$ cat config.mk
export PLATFORM = ihp-sg13g2
export DESIGN_NAME = a_demux_serial_1v16
export DESIGN_NICKNAME = d
export VERILOG_FILES = /design/src/rtl/a_demux_serial_1v16.sv
export SDC_FILE = /design/constraint.sdc
export NUM_CORES = 1
export LEC_CHECK = 0
export BUFFER_PORTS_ARGS = -buffer_cell sg13g2_buf_2
export CELL_PAD_IN_SITES_DETAIL_PLACEMENT = 1
export CELL_PAD_IN_SITES_GLOBAL_PLACEMENT = 2
export CORE_MARGIN = 18
export CORE_UTILIZATION = 35
export CTS_CLUSTER_DIAMETER = 60
export DETAILED_ROUTE_END_ITERATION = 6
export GPL_ROUTABILITY_DRIVEN = 0
export GPL_TIMING_DRIVEN = 0
export PLACE_DENSITY_LB_ADDON = 0.12
export SLEW_MARGIN = 25
export SYNTH_ARGS = -nofsm -noshare
export SYNTH_HDL_FRONTEND = slang
export SYNTH_SLANG_ARGS = --single-unit
export TNS_END_PERCENT = 1
$ cat constraint.sdc
create_clock -name clk_ref -period 1.1 [get_ports clk_ref]
set_input_delay 0.11 -clock clk_ref [delete_from_list [all_inputs] [get_ports clk_ref]]
set_output_delay 0.11 -clock clk_ref [all_outputs]
set_load 0.05 [all_outputs]
$ cat src/rtl/a_demux_serial_1v16.sv
`default_nettype none
// ============================================================================
// Module   : a_demux_serial_1v16
// Brief    : Oversampled two-character RS232 receiver that rebuilds a 16-bit
//            word. The optional high-byte timeout is enabled by defining the
//            macro A_DEMUX_RX_TIMEOUT_EN.
// Revision : 1.0 - initial release
// ============================================================================
module a_demux_serial_1v16 #(
    parameter int OVERSAMPLE   = 16,
    parameter int TIMEOUT_BITS = 20
) (
    input  logic        clk_ref,
    input  logic        rst,
    input  logic        clk_sample,
    input  logic        di_i,
    output logic [15:0] r_data_o,
    output logic        r_dv_o,
    output logic        r_busy_o,
    output logic        r_err_o
);

    localparam int c_TICK_W = $clog2(OVERSAMPLE);

    localparam logic [c_TICK_W-1:0] c_TICK_HALF = c_TICK_W'(OVERSAMPLE / 2 - 1);
    localparam logic [c_TICK_W-1:0] c_TICK_LAST = c_TICK_W'(OVERSAMPLE - 1);

    localparam logic [2:0] c_ST_IDLE  = 3'd0;
    localparam logic [2:0] c_ST_START = 3'd1;
    localparam logic [2:0] c_ST_DATA  = 3'd2;
    localparam logic [2:0] c_ST_STOP  = 3'd3;
    localparam logic [2:0] c_ST_GAP   = 3'd4;
    localparam logic [2:0] c_ST_BREAK = 3'd5;

    logic [1:0]          r_sync;
    logic                w_s_di;
    logic [2:0]          r_state;
    logic [c_TICK_W-1:0] r_tick;
    logic [2:0]          r_bit;
    logic                r_byte;
    logic [7:0]          r_shift;
    logic [7:0]          r_low;

    logic [2:0]          w_state_nxt;
    logic [c_TICK_W-1:0] w_tick_nxt;
    logic [c_TICK_W-1:0] w_tick_inc;
    logic                w_tick_mid;
    logic                w_tick_end;
    logic [2:0]          w_bit_nxt;
    logic                w_byte_nxt;
    logic [7:0]          w_shift_nxt;
    logic [7:0]          w_low_nxt;
    logic                w_busy_nxt;
    logic                w_dv;
    logic                w_err;

`ifdef A_DEMUX_RX_TIMEOUT_EN
    localparam int c_GAP_W = $clog2(TIMEOUT_BITS * OVERSAMPLE);
    localparam logic [c_GAP_W-1:0] c_GAP_LAST = c_GAP_W'(TIMEOUT_BITS * OVERSAMPLE - 1);

    logic [c_GAP_W-1:0] r_gap;
    logic [c_GAP_W-1:0] w_gap_nxt;
`else
    // TIMEOUT_BITS has no effect while the high-byte wait is unbounded.
    logic [31:0] w_unused_timeout;
    assign w_unused_timeout = 32'(TIMEOUT_BITS);
`endif

    assign w_s_di     = r_sync[1];
    assign w_tick_mid = (r_tick == c_TICK_HALF);
    assign w_tick_end = (r_tick == c_TICK_LAST);
    assign w_tick_inc = w_tick_end ? '0 : r_tick + c_TICK_W'(1);

    always_comb begin
        w_state_nxt = r_state;
        w_tick_nxt  = r_tick;
        w_bit_nxt   = r_bit;
        w_byte_nxt  = r_byte;
        w_shift_nxt = r_shift;
        w_low_nxt   = r_low;
        w_busy_nxt  = r_busy_o;
        w_dv        = 1'b0;
        w_err       = 1'b0;
`ifdef A_DEMUX_RX_TIMEOUT_EN
        w_gap_nxt   = r_gap;
`endif
        if (clk_sample) begin
            case (r_state)
                c_ST_IDLE: begin
                    w_tick_nxt = '0;
                    if (!w_s_di) begin
                        w_state_nxt = c_ST_START;
                        w_byte_nxt  = 1'b0;
                        w_busy_nxt  = 1'b1;
                    end
                end
                c_ST_START: begin
                    if (w_tick_mid) begin
                        w_tick_nxt = '0;
                        w_bit_nxt  = '0;
                        if (w_s_di) begin
                            // Line back high at mid start bit: a glitch, not a frame.
                            w_state_nxt = c_ST_IDLE;
                            w_busy_nxt  = 1'b0;
                        end else begin
                            w_state_nxt = c_ST_DATA;
                        end
                    end else begin
                        w_tick_nxt = w_tick_inc;
                    end
                end
                c_ST_DATA: begin
                    w_tick_nxt = w_tick_inc;
                    if (w_tick_end) begin
                        w_shift_nxt = {w_s_di, r_shift[7:1]};
                        w_bit_nxt   = r_bit + 3'd1;
                        if (r_bit == 3'd7) begin
                            w_state_nxt = c_ST_STOP;
                        end
                    end
                end
                c_ST_STOP: begin
                    w_tick_nxt = w_tick_inc;
                    if (w_tick_end) begin
                        w_tick_nxt = '0;
                        if (!w_s_di) begin
                            w_err       = 1'b1;
                            w_state_nxt = c_ST_BREAK;
                        end else if (!r_byte) begin
                            w_low_nxt   = r_shift;
                            w_state_nxt = c_ST_GAP;
`ifdef A_DEMUX_RX_TIMEOUT_EN
                            w_gap_nxt   = '0;
`endif
                        end else begin
                            w_dv        = 1'b1;
                            w_busy_nxt  = 1'b0;
                            w_state_nxt = c_ST_IDLE;
                        end
                    end
                end
                c_ST_GAP: begin
                    w_tick_nxt = '0;
                    if (!w_s_di) begin
                        w_state_nxt = c_ST_START;
                        w_byte_nxt  = 1'b1;
                    end
`ifdef A_DEMUX_RX_TIMEOUT_EN
                    else if (r_gap == c_GAP_LAST) begin
                        w_err       = 1'b1;
                        w_busy_nxt  = 1'b0;
                        w_low_nxt   = '0;
                        w_state_nxt = c_ST_IDLE;
                    end else begin
                        w_gap_nxt = r_gap + c_GAP_W'(1);
                    end
`endif
                end
                c_ST_BREAK: begin
                    w_tick_nxt = '0;
                    if (w_s_di) begin
                        w_busy_nxt  = 1'b0;
                        w_state_nxt = c_ST_IDLE;
                    end
                end
                default: begin
                    w_tick_nxt  = '0;
                    w_busy_nxt  = 1'b0;
                    w_state_nxt = c_ST_IDLE;
                end
            endcase
        end
    end

    always_ff @(posedge clk_ref) begin
        if (rst) begin
            r_sync   <= 2'b11;
            r_state  <= c_ST_IDLE;
            r_tick   <= '0;
            r_bit    <= '0;
            r_byte   <= 1'b0;
            r_shift  <= '0;
            r_low    <= '0;
            r_data_o <= 16'h0000;
            r_dv_o   <= 1'b0;
            r_busy_o <= 1'b0;
            r_err_o  <= 1'b0;
`ifdef A_DEMUX_RX_TIMEOUT_EN
            r_gap    <= '0;
`endif
        end else begin
            r_sync   <= {r_sync[0], di_i};
            r_state  <= w_state_nxt;
            r_tick   <= w_tick_nxt;
            r_bit    <= w_bit_nxt;
            r_byte   <= w_byte_nxt;
            r_shift  <= w_shift_nxt;
            r_low    <= w_low_nxt;
            r_dv_o   <= w_dv;
            r_busy_o <= w_busy_nxt;
            r_err_o  <= w_err;
            if (w_dv) begin
                r_data_o <= {r_shift, r_low};
            end
`ifdef A_DEMUX_RX_TIMEOUT_EN
            r_gap    <= w_gap_nxt;
`endif
        end
    end

endmodule
`default_nettype wire

# After elaboration in Yosys (flattened, before gate mapping)
# Cells that the tools add are included.
[totals] regBits=48 inputBits=4 out_inout_bits=19
[classes] addsub=2 n_eq_ne=18 muxes=32 bitwise=5 n_reduce_logical=12
[ops] op="two-way mux 3 bit" n=10
[ops] op="!= test 2 bit, second input constant" n=10
[ops] op="one-hot mux 3 bit (5 select lines)" n=1
[ops] op="AND reduction 7 bit" n=2
[ops] op="two-way mux 1 bit" n=13
[ops] op="two-way mux 4 bit" n=3
[ops] op="one-hot mux 4 bit (3 select lines)" n=1
[ops] op="equality test 3 bit, second input constant" n=3
[ops] op="AND reduction 4 bit" n=2
[ops] op="equality test 3 x 2 -> 1 bit, second input constant" n=2
[ops] op="one-hot mux 3 bit (2 select lines)" n=1
[ops] op="inverter 1 bit" n=5
[ops] op="one-hot mux 1 bit (5 select lines)" n=1
[ops] op="AND reduction 5 bit" n=1
[ops] op="adder 4 x 1 -> 4 bit, second input constant" n=1
[ops] op="equality test 4 x 3 -> 1 bit, second input constant" n=1
[ops] op="equality test 4 bit, second input constant" n=1
[ops] op="nonzero test 2 bit" n=2
[ops] op="OR reduction 2 bit" n=2
[ops] op="OR reduction 4 bit" n=1
[ops] op="adder 3 x 1 -> 3 bit, second input constant" n=1
[ops] op="equality test 3 x 1 -> 1 bit, second input constant" n=1
[ops] op="logical NOT 3 bit" n=1
[ops] op="AND reduction 3 bit" n=1
[ops] op="2 further kinds" n=2

# Longest topological paths before layout
# Gate-level depths: netlist of run 1.
[logic_depth] depth_word=5 mapped_depth=7 mapped_depth_nobuf=5

# Least setup slack after synthesis of run 1
# No wires, ideal clock.
[synth_path] path_kind="flip-flop to flip-flop" from="reg r_tick[0]" to="reg r_data_o[10]" setup_ns=0.131 arrival_time_ns=1.077 path_slack_ns=-0.108 path_stages_with_launch=8 n_path_buf=2 cell_sequence="dfrbpq_1 -> and4_1 -> nand4_1 -> or2_1 -> buf_4 -> buf_4 -> nand2_1 -> a21oi_2"
[synth_via] elab_chain_len=4
[synth_rtl] element="start, declared" line_no="38" rtl="logic [c_TICK_W-1:0] r_tick;"
[synth_rtl] element="start signal, assigned" line_no="194" rtl="r_tick <= w_tick_nxt;"
[synth_rtl] element="equality test 4 bit" line_no="71" rtl="assign w_tick_end = (r_tick == c_TICK_LAST);"
[synth_rtl] element="two-way mux 1 bit" line_no="124" rtl="if (w_tick_end) begin"
[synth_rtl] element="two-way mux 1 bit" line_no="88" rtl="case (r_state)"
[synth_rtl] element="two-way mux 1 bit" line_no="87" rtl="if (clk_sample) begin"
[synth_rtl] element="end signal, assigned" line_no="203" rtl="r_data_o <= {r_shift, r_low};"
[synth_rtl] element="end, declared" line_no="17" rtl="output logic [15:0] r_data_o,"
# Every way passes these cells.
# A chain may end at the register's enable or synchronous reset.

# Worst setup path after layout of run 1
[layout_path] from="reg r_tick[2]" to="reg r_low[4]"
[layout_via] elab_chain_len=2
[layout_rtl] element="equality test 4 bit" line_no="71"
[layout_rtl] element="AND reduction 5 bit (no source line)"
[layout_rtl] element="end signal, assigned" line_no="198" rtl="r_low <= w_low_nxt;"
[layout_rtl] element="end, declared" line_no="42" rtl="logic [7:0] r_low;"
# Every way passes these cells.

==> metrics.md, run 1 <==
| Metric | Value |
|---|---|
| Status | complete, but fails checks |
| Failing checks | setup timing |
| First-pass GRT wire length | 13600 um |
| P_leak | 372 nW |
| Detail Placement HPWL | 6010 um |
| Clock buffer depth | 2 |
| Synth unique cells | 31 |
| Seq/Total Area, Yosys | 0.554 |
| Latest clock arrival within the worst-skew pair | 230 ps |
| XOR/XNOR Fraction of Synth Area | 0.00342 |
| Synth Flop Type | dfrbpq_1 |
| Final hold slack | 40.7 ps |
| Die Ht | 146 um |
| Die area | 21400 um^2 |
| Largest net degree at the start of global routing | 9 |
| Leading post-synthesis cells by cell area | dfrbpq_1 55%, nand2_1 10%, a21oi_1 7.5% |
| CTS Hold Bufs | 0 |
| CP Max Fanout | 8 |
| Final Cycle Share | 1.15 |
| Fmax achieved | 787 MHz |
| P&R area growth vs syn | 31.5% |
| Slew Limit Fails | 0 |
| Crit. End Element | flip-flop |
| Yosys top cell by area | dfrbpq_1 |
| Fraction of layout cells with a size suffix above 1 | 0.303 |
| Initial Utilization | 0.365 |
| Initial drt markers | 96 |
| Crit Path Category | flip-flop to flip-flop |
| Worst Path Arrival | 1380 ps |
| ANT nets after route | 0 |
| DRC | 0 |
| Syn Area/Cell | 16.5 um^2 |
| Initial antenna violation count | 0 |
| Main combinational cell family by area after synthesis | simple AND/OR/NAND/NOR gates |
| Final hold vios | 0 |
| Synth cell count leaders | 61 x nand2_1, 48 x dfrbpq_1, 35 x a21oi_1 |
| #FFs+latches synth | 48 |
| Vias | 1949 |
| Die extent in x | 146 um |
| Avg WL per Cell | 22.3 um |
| Net switching power figure | 483 uW |
| Finish-stage setup viols | 31 |
| H-tree depth | 3 |
| Max-fanout violation count | 0 |
| Tap Cells | 0 |
| Clock Sinks | 48 |
| Combinational share of power | 0.028 |
| Drt via density | 5.23 |
| Period minus WS final | 1270 ps |
| Measured slew at the worst slew-check pin | 362 ps |
| CTS Buf Count | 9 |
| Ys Warns | 1 |
| HP Class | input pin to flip-flop |
| Area of the core | 11600 um^2 |
| Mux contribution to synthesized area | 0.00854 |
| Routed WL | 8310 um |
| Peak VDD IR | 5540 uV |
| Row cnt | 28 |
| Final net count | 372 |
| Fin Clk Skew | 7.88 ps |
| Sequential share of power | 0.729 |
| CTS Root Cell | buf_4 |
| Pwr dens | 579 nW/um^2 |
| Number of global-route vias before repair | 2205 |
| Clock share of power | 0.243 |
| PortBufs | 22 |
| GRT overflow | 0 |
| Relative slew slack | 0.856 |
| Synth Cell Area | 4250 um^2 |
| TritonRoute pass-1 iters | 4 |
| P_int | 2.75 mW |
| Most frequent cell after synthesis | nand2_1 |
| Switching part of the total | 0.149 |
| Setup crit start kind | flip-flop |
| Ant diodes | 0 |
| Fin worst setup slack | -170 ps |
| IO Pins | 23 |
| Total GRT Usage | 0.0566 |
| Synth top area share | 0.554 |
| Simple-Gate Fraction of Synth Area | 0.250 |
| WP data required | 1210 ps |
| RSZ-0062 raised after global routing | yes |
| CTS clk-pin slew, worst paths | 50 ps |
| Max cap viols | 0 |
| CTS tree | done |
| Post-synthesis compound-gate area fraction | 0.141 |
| Total power | 3.23 mW |
| Cell count after synthesis | 257 |
-- sequential cells by signal, summed over array words and instances (netlist names) --
name	count
r_bit	3
r_busy_o	1
r_byte	1
r_data_o	16
r_dv_o	1
r_err_o	1
r_low	8
r_shift	8
r_state	3
r_sync	2
r_tick	4
-- metal layers --
metal / up-vias / global-route usage / wire [um]
Metal5: - / 0 / 0
Metal4: 0 / 0 / 25
Metal3: 8 / 0.0911 / 3700
Metal2: 861 / 0.141 / 4590
Metal1: 1080 / - / -
-- cells in the final DEF, fill, tap and decap left out, types with 3 or more instances in the layout --
cell,netlist,routed
buf_1,9,27
nand3_1,3,3
or3_1,3,3
nand2_2,10,30
nor2_1,17,16
nand2b_1,4,4
buf_4,2,11
buf_8,1,12
inv_1,8,8
dfrbpq_1,48,43
nor3_1,5,5
a21oi_2,10,17
or2_1,4,4
nand2_1,61,41
a22oi_1,4,4
dfrbpq_2,0,5
o21ai_1,10,10
a21oi_1,35,28
tiehi,1,48
buf_2,2,31
nand4_1,5,5
-- what timing repair did --
item / 4_1_cts / 5_1_grt
cloned: 0 / 0
pin swaps: 18 / 14
endpoints found under the setup margin: 41 / 41
gates resized for setup: 31 / 24
setup buffers: 16 / 2
-- path summary, 6_finish.rpt --
kind / startpoint / to / slack [ps] / cells past startpoint
min reg2reg: r_data_o[7] / r_data_o[7] / 290 / 2
max: r_tick[2] / r_low[4] / -170 / 9
min: di_i / r_sync[0] / 40 / 2
max reg2reg: r_tick[2] / r_low[4] / -170 / 9
-- area by class of cell --
cell class	count	area, um^2
Sequential cell	48	2360
Clock buffer	16	181
Fill cell	811	6050
Buffer	14	192
Inverter	8	43.5
Multi-Input combinational cell	186	1820
Timing Repair Buffer	53	637
Tie cell	48	348
-- cell families after synthesis --
| family | after synthesis |
|---|---|
| flops | 48 |
| mux | 2 |
| compound gates | 59 |
| buf+inv | 22 |
| xor+xnor | 1 |
| simple gates | 124 |
| other cells | 1 |
-- through the flow --
step                instances  area, um^2  utilization  setup TNS [ps]  worst slack, ps
floorplan                 304        4670            -            -477            -49.6
global placement          326        4870        0.418           -8840             -294
detailed placement        339        4960        0.426          -12490             -534
global route              373        5590        0.480           -7040             -274
CTS                       371        5410        0.465           -3230             -136
finish                    373        5590        0.480           -3440             -170
-- power groups by stage --
stage | clock network, mW | logic (mW) | registers (mW)
floorplan | 0 | 0.0536 | 2.39
global placement | 0 | 0.0785 | 2.39
detailed placement | 0 | 0.0855 | 2.39
CTS | 0.813 | 0.0888 | 2.35
global route | 0.885 | 0.105 | 2.35
finish | 0.785 | 0.0914 | 2.36
-- critical path: stages (launching register included) --
cell      delay (ps)
dfrbpq_2         200
and4_1           180
nand4_1          120
buf_2            120
buf_8             80
buf_8             70
or3_1            160
buf_8            100
nand2_1           50
a21oi_1           70
(Power assumes the default switching activity.)
==> run 2: changes to the inputs <==
- PLACE_DENSITY_LB_ADDON: 0.12 -> 0.1
==> metrics.md, run 2 (synthesized netlist as in run 1, its figures left out) <==
| Metric | Value |
|---|---|
| Status | complete, but fails checks |
| Failing checks | setup timing |
| Peak VDD IR | 5200 uV (-6.1%) |
| Fmax achieved | 830 MHz (+5.5%) |
| P&R area growth vs syn | 32.8% |
| Number of global-route vias before repair | 2184 (-0.95%) |
| Max reg flops | 16 (unchanged) |
| Setup crit start kind | flip-flop |
| Fillers | 810 (-0.12%) |
| ANT nets after route | 0 (unchanged) |
| Crit Path Category | flip-flop to flip-flop |
| Die Ht | 146 um (unchanged) |
| DRC | 0 (unchanged) |
| GRT overflow | 0 (unchanged) |
| Ant diodes | 0 (unchanged) |
| PortBufs | 22 (unchanged) |
| TritonRoute pass-1 iters | 4 (unchanged) |
| P_int | 2.75 mW (+0.13%) |
| HP Class | input pin to flip-flop |
| Reg2Reg Setup Slack | -100 ps (+70 ps) |
| Latest clock arrival within the worst-skew pair | 230 ps (about the same) |
| H-tree depth | 3 (unchanged) |
| Initial drt markers | 64 (-33%) |
| Top delay family on crit path | simple AND/OR/NAND/NOR gates |
| Detail Placement HPWL | 5880 um (-2.1%) |
| Max cap viols | 0 (unchanged) |
| Buf+Inv Stages, Crit Path | 3 (-1) |
| Period minus WS final | 1200 ps (-65.9 ps) |
| Sum Neg Setup Slack | -1980 ps (+1450 ps) |
| Crit path to | r_low[7] |
| Net switching power figure | 477 uW (-1.1%) |
| Final net count | 375 (+0.81%) |
| CP peak stage delay | 190 ps (about the same) |
| Fin worst setup slack | -104 ps (+65.9 ps) |
| Routed WL | 8050 um (-3.1%) |
| Clock Sinks | 48 (unchanged) |
| Max-fanout violation count | 0 (unchanged) |
| Clock share of power | 0.241 (-0.002) |
| Area of the core | 11600 um^2 (unchanged) |
| Slew Limit Fails | 0 (unchanged) |
| Regs by FF count | r_data_o: 16 flops, r_low: 8 flops, r_shift: 8 flops |
| CTS Hold Bufs | 0 (unchanged) |
| Slowest cell on crit path | dfrbpq_2 |
| Launch point of the worst path | r_tick[2] |
| Fin Clk Skew | 4.15 ps (-3.73 ps) |
| Commonest non-fill, non-tap cell in the layout | tiehi |
| Placement Setup Slack | -554 ps (-20.8 ps) |
| Reg area | 2360 um^2 (unchanged) |
| Measured slew at the worst slew-check pin | 243 ps (-119 ps) |
| Die extent in x | 146 um (unchanged) |
| Finish-stage setup viols | 27 (-13%) |
| Die area | 21400 um^2 (unchanged) |
| Row cnt | 28 (unchanged) |
| Largest net degree at the start of global routing | 9 (unchanged) |
| Switching part of the total | 0.148 (-0.00160) |
| Pwr dens | 573 nW/um^2 (-0.99%) |
| CTS clk-pin slew, worst paths | 50 ps (about the same) |
| Clock buffer depth | 2 (unchanged) |
| R2R depth | 8 (-1) |
| Hold Path Depth | 2 (unchanged) |
| Area of the multi-input gates | 1850 um^2 (+1.4%) |
| Crit. End Element | flip-flop |
| IO Pins | 23 (unchanged) |
| CTS Root Cell | buf_4 |
| Worst Path Arrival | 1320 ps (-60 ps) |
| Vias | 1968 (+0.97%) |
| WP data required | 1210 ps (about the same) |
| Most flops, register | r_data_o |
| First-pass GRT wire length | 13200 um (-3.1%) |
| Initial Utilization | 0.365 (unchanged) |
| P_leak | 368 nW (-0.95%) |
| Crit path cell chain | and4_1 > nand4_1 > buf_1 > buf_2 > nor3_2 > buf_8 > nand2_2 > a21oi_2 |
| Final hold slack | 42.0 ps (+1.26 ps) |
| Drt via density | 5.23 (+0.17%) |
| Total GRT Usage | 0.0539 (-0.00276) |
| Fraction of layout cells with a size suffix above 1 | 0.311 (+0.00822) |
| Commonest non-fill, non-tap cells in the layout | 48 x tiehi, 43 x dfrbpq_1, 40 x nand2_1 |
| Final Cycle Share | 1.09 (-0.0599) |
| CP Depth | 8 (-1) |
| RSZ-0062 raised after global routing | yes |
| Total power | 3.23 mW (about the same) |
| Initial antenna violation count | 0 (unchanged) |
| CP Max Fanout | 8 (unchanged) |
| Reg-to-Reg End | r_low[7] |
| Reg2reg start | r_tick[2] |
| Combinational share of power | 0.030 (+0.002) |
| Avg WL per Cell | 21.4 um (-3.9%) |
| CTS Buf Count | 9 (unchanged) |
| CTS tree | done |
| Relative slew slack | 0.903 (+0.0475) |
| Sequential share of power | 0.729 (about the same) |
| Final hold vios | 0 (unchanged) |
| Tap Cells | 0 (unchanged) |
## run 2: how the worst min path moves through the flow
stage,start,endpoint
6_report,di_i,r_sync[0]
5_1_grt,di_i,r_sync[0]
4_1_cts,di_i,r_sync[0]
3_5_place_dp,r_sync[0],r_sync[1]
3_3_place_gp,r_sync[0],r_sync[1]
2_1_floorplan,di_i,r_sync[0]
## run 2: power by group through the flow
stage	clock (mW)	sequential [mW]	combinational, mW
detailed placement	0	2.39	0.0844
floorplan	0	2.39	0.0536
global route	0.879	2.35	0.110
CTS	0.814	2.35	0.0898
finish	0.778	2.36	0.0957
global placement	0	2.39	0.0787
## run 2: repair_timing
item | 4_1_cts | 5_1_grt
pin swaps | 18 | 15
resized for setup | 29 | 30
setup buffers | 17 | 4
endpoints found under the setup margin | 41 | 42
## run 2: routing by layer
layer,share of wire,GRT usage,vias to the layer above,wire [um]
Metal5,0,0,-,0
Metal4,0.0048,0,0,39
Metal3,0.43,0.0804,12,3420
Metal2,0.57,0.143,868,4590
Metal1,-,-,1088,-
## run 2: cell type report
cell class / count / share of cell area
clock buffers: 16 / 0.0322
plain buffers: 14 / 0.0370
flip-flops and latches: 48 / 0.419
inverters: 8 / 0.00772
multi-input cells: 186 / 0.328
repair buffers: 56 / 0.115
tie cells: 48 / 0.0618
## run 2: per-stage QoR
step	instance area (um^2)	util	std cells
2_1_floorplan	4670	-	304
3_5_place_dp	4960	0.426	339
5_1_grt	5640	0.485	376
4_1_cts	5460	0.470	372
3_3_place_gp	4870	0.418	326
6_report	5640	0.485	376
==> run 3: changes to the inputs <==
- CTS_BUF_LIST: not set -> sg13g2_buf_4 sg13g2_buf_8 sg13g2_buf_16
==> metrics.md, run 3 (synthesized netlist as in run 1, its figures left out) <==
| Metric | Value |
|---|---|
| Avg WL per Cell | 21.6 um (+1.0%) |
| Peak VDD IR | 5670 uV (+9.0%) |
| Initial Utilization | 0.365 (unchanged) |
| Die extent in x | 146 um (unchanged) |
| DRC | 0 (unchanged) |
| ANT nets after route | 0 (unchanged) |
| PortBufs | 22 (unchanged) |
| Placement Setup Slack | -554 ps (unchanged) |
| Switching part of the total | 0.151 (+0.00333) |
| Row cnt | 28 (unchanged) |
| Largest net degree at the start of global routing | 9 (unchanged) |
| Clock buffer depth | 2 (unchanged) |
| Detail Placement HPWL | 5880 um (unchanged) |
| Total GRT Usage | 0.0542 (+0.000328) |
| Most flops, register | r_data_o |
| Die area | 21400 um^2 (unchanged) |
| Initial drt markers | 61 (-4.7%) |
| CTS tree | done |
| Hold Path Depth | 2 (unchanged) |
| Fin util | 0.488 (+0.00359) |
| Finish-stage setup viols | 25 (-7.4%) |
| Final net count | 374 (-0.27%) |
| P_leak | 368 nW (-0.20%) |
| Final hold vios | 0 (unchanged) |
| Sequential share of power | 0.740 (+0.011) |
| Tap Cells | 0 (unchanged) |
| Metal3 Wirelength | 3420 um (unchanged) |
| Pwr dens | 561 nW/um^2 (-2.1%) |
| Placed cells | 339 (unchanged) |
| Final instance area | 5680 um^2 (+0.74%) |
| Clock Sinks | 48 (unchanged) |
| R2R depth | 9 (+1) |
| Reg2reg start | r_tick[2] |
| Net switching power figure | 481 uW (+0.80%) |
| Combinational share of power | 0.031 (about the same) |
| Period minus WS final | 1210 ps (+1.11 ps) |
| P&R area growth vs syn | 33.7% |
| Vias | 1951 (-0.86%) |
| Status | complete, but fails checks |
| First-pass GRT wire length | 13300 um (+0.60%) |
| Measured slew at the worst slew-check pin | 236 ps (-6.62 ps) |
| Metal4 routed WL | 15 um (-62%) |
| Reg2Reg Setup Slack | -110 ps (about the same) |
| Max cap viols | 0 (unchanged) |
| GRT overflow | 0 (unchanged) |
| CTS clk-pin slew, worst paths | 50 ps (about the same) |
| HP Class | input pin to flip-flop |
| Commonest non-fill, non-tap cell in the layout | tiehi |
| Regs by FF count | r_data_o: 16 flops, r_low: 8 flops, r_shift: 8 flops |
| Initial antenna violation count | 0 (unchanged) |
| Sum Neg Setup Slack | -2030 ps (-41.4 ps) |
| TritonRoute pass-1 iters | 3 (-1) |
| Crit Path Category | flip-flop to flip-flop |
| Fraction of layout cells with a size suffix above 1 | 0.323 (+0.0115) |
| Total power | 3.18 mW (-1.4%) |
| Area of the core | 11600 um^2 (unchanged) |
| Routed WL | 8110 um (+0.73%) |
| Slew Limit Fails | 0 (unchanged) |
| Drt via density | 5.20 (-0.60%) |
| CP Max Fanout | 8 (unchanged) |
| RSZ-0062 raised after global routing | yes |
| Worst Path Arrival | 1320 ps (about the same) |
| Commonest non-fill, non-tap cells in the layout | 48 x tiehi, 42 x nand2_1, 42 x dfrbpq_1, 30 x buf_2, 29 x nand2_2 |
| Fin worst setup slack | -105 ps (-1.11 ps) |
| Worst Min Path Start | di_i |
| CTS Buf Count | 9 (unchanged) |
| Metal2 WL | 4670 um (+1.8%) |
| Placement Cell Area | 4960 um^2 (unchanged) |
| Fmax achieved | 830 MHz (about the same) |
| Die Ht | 146 um (unchanged) |
| CTS Root Cell | buf_4 |
| CTS Hold Bufs | 0 (unchanged) |
| Crit. End Element | flip-flop |
| Max-fanout violation count | 0 (unchanged) |
| Fin Clk Skew | 3.83 ps (-0.318 ps) |
| Relative slew slack | 0.906 (+0.00264) |
| Max reg flops | 16 (unchanged) |
| P_int | 2.70 mW (-1.8%) |
| WP data required | 1210 ps (about the same) |
| Clock share of power | 0.229 (-0.012) |
| Non-Filler Instances | 375 (-0.27%) |
| Setup crit start kind | flip-flop |
| Reg-to-Reg End | r_data_o[8] |
| Number of global-route vias before repair | 2185 (+0.046%) |
| Failing checks | setup timing |
| Final Cycle Share | 1.10 (about the same) |
| Fillers | 803 (-0.86%) |
| IO Pins | 23 (unchanged) |
| Ant diodes | 0 (unchanged) |
| Endpoint of the worst hold path | r_sync[0] |
| H-tree depth | 3 (unchanged) |
| Latest clock arrival within the worst-skew pair | 230 ps (about the same) |
| Final hold slack | 41.3 ps (-0.730 ps) |
==> run 3: cell count changes in the layout (fill, tap and decap cells not counted), moves of 2 or more <==
cell,change
nand2_2,-2
buf_4,+2
buf_1,-10
inv_1,+7
nand2_1,+2
==> run 3: power groups by stage <==
stage | logic, mW | clock network [mW] | registers, mW
3_3_place_gp | 0.0787 | 0 | 2.39
2_1_floorplan | 0.0536 | 0 | 2.39
6_report | 0.0982 | 0.730 | 2.36
3_5_place_dp | 0.0844 | 0 | 2.39
4_1_cts | 0.0901 | 0.770 | 2.35
5_1_grt | 0.112 | 0.835 | 2.35
==> run 3: worst max-delay path by stage <==
stage                          from      endpoint  depth (start not counted)
after global routing      r_tick[2]      r_low[3]                          8
after CTS                 r_tick[0]   r_data_o[8]                          9
after detailed placement  r_tick[2]   r_data_o[9]                          7
final                     r_tick[2]   r_data_o[8]                          9
after floorplan           r_tick[2]  r_data_o[10]                          6
after global placement    r_tick[2]   r_data_o[6]                          6
==> run 3: what timing repair did <==
action	CTS	global route
setup buffers	17	3
pin swaps	18	15
setup endpoints to repair	41	43
hold endpoints to repair	0	0
resized for setup	33	33
==> run 3: cell type report <==
class | count | area (um^2) | share of cell area
buffer | 14 | 223 | 0.0393
clock buffer | 9 | 131 | 0.0230
clock inverter | 7 | 38.1 | 0.00671
inverter | 8 | 43.5 | 0.00767
multi-input combinational | 186 | 1860 | 0.327
sequential | 48 | 2360 | 0.416
tie | 48 | 348 | 0.0613
timing repair buffer | 55 | 677 | 0.119
==> run 3: routing by layer <==
layer,part of all wire,up-vias,global-route usage
Metal3,0.42,4,0.0802
Metal1,-,1089,-
Metal4,0.0018,0,0
Metal5,0,-,0
Metal2,0.58,858,0.144
==> run 3: worst max-delay path: stages (launching register included) <==
cell,delay [ps]
dfrbpq_2,190
and4_1,180
nand4_1,150
buf_2,130
or2_1,120
buf_8,90
buf_16,70
buf_16,70
nand2_2,30
a21oi_2,50
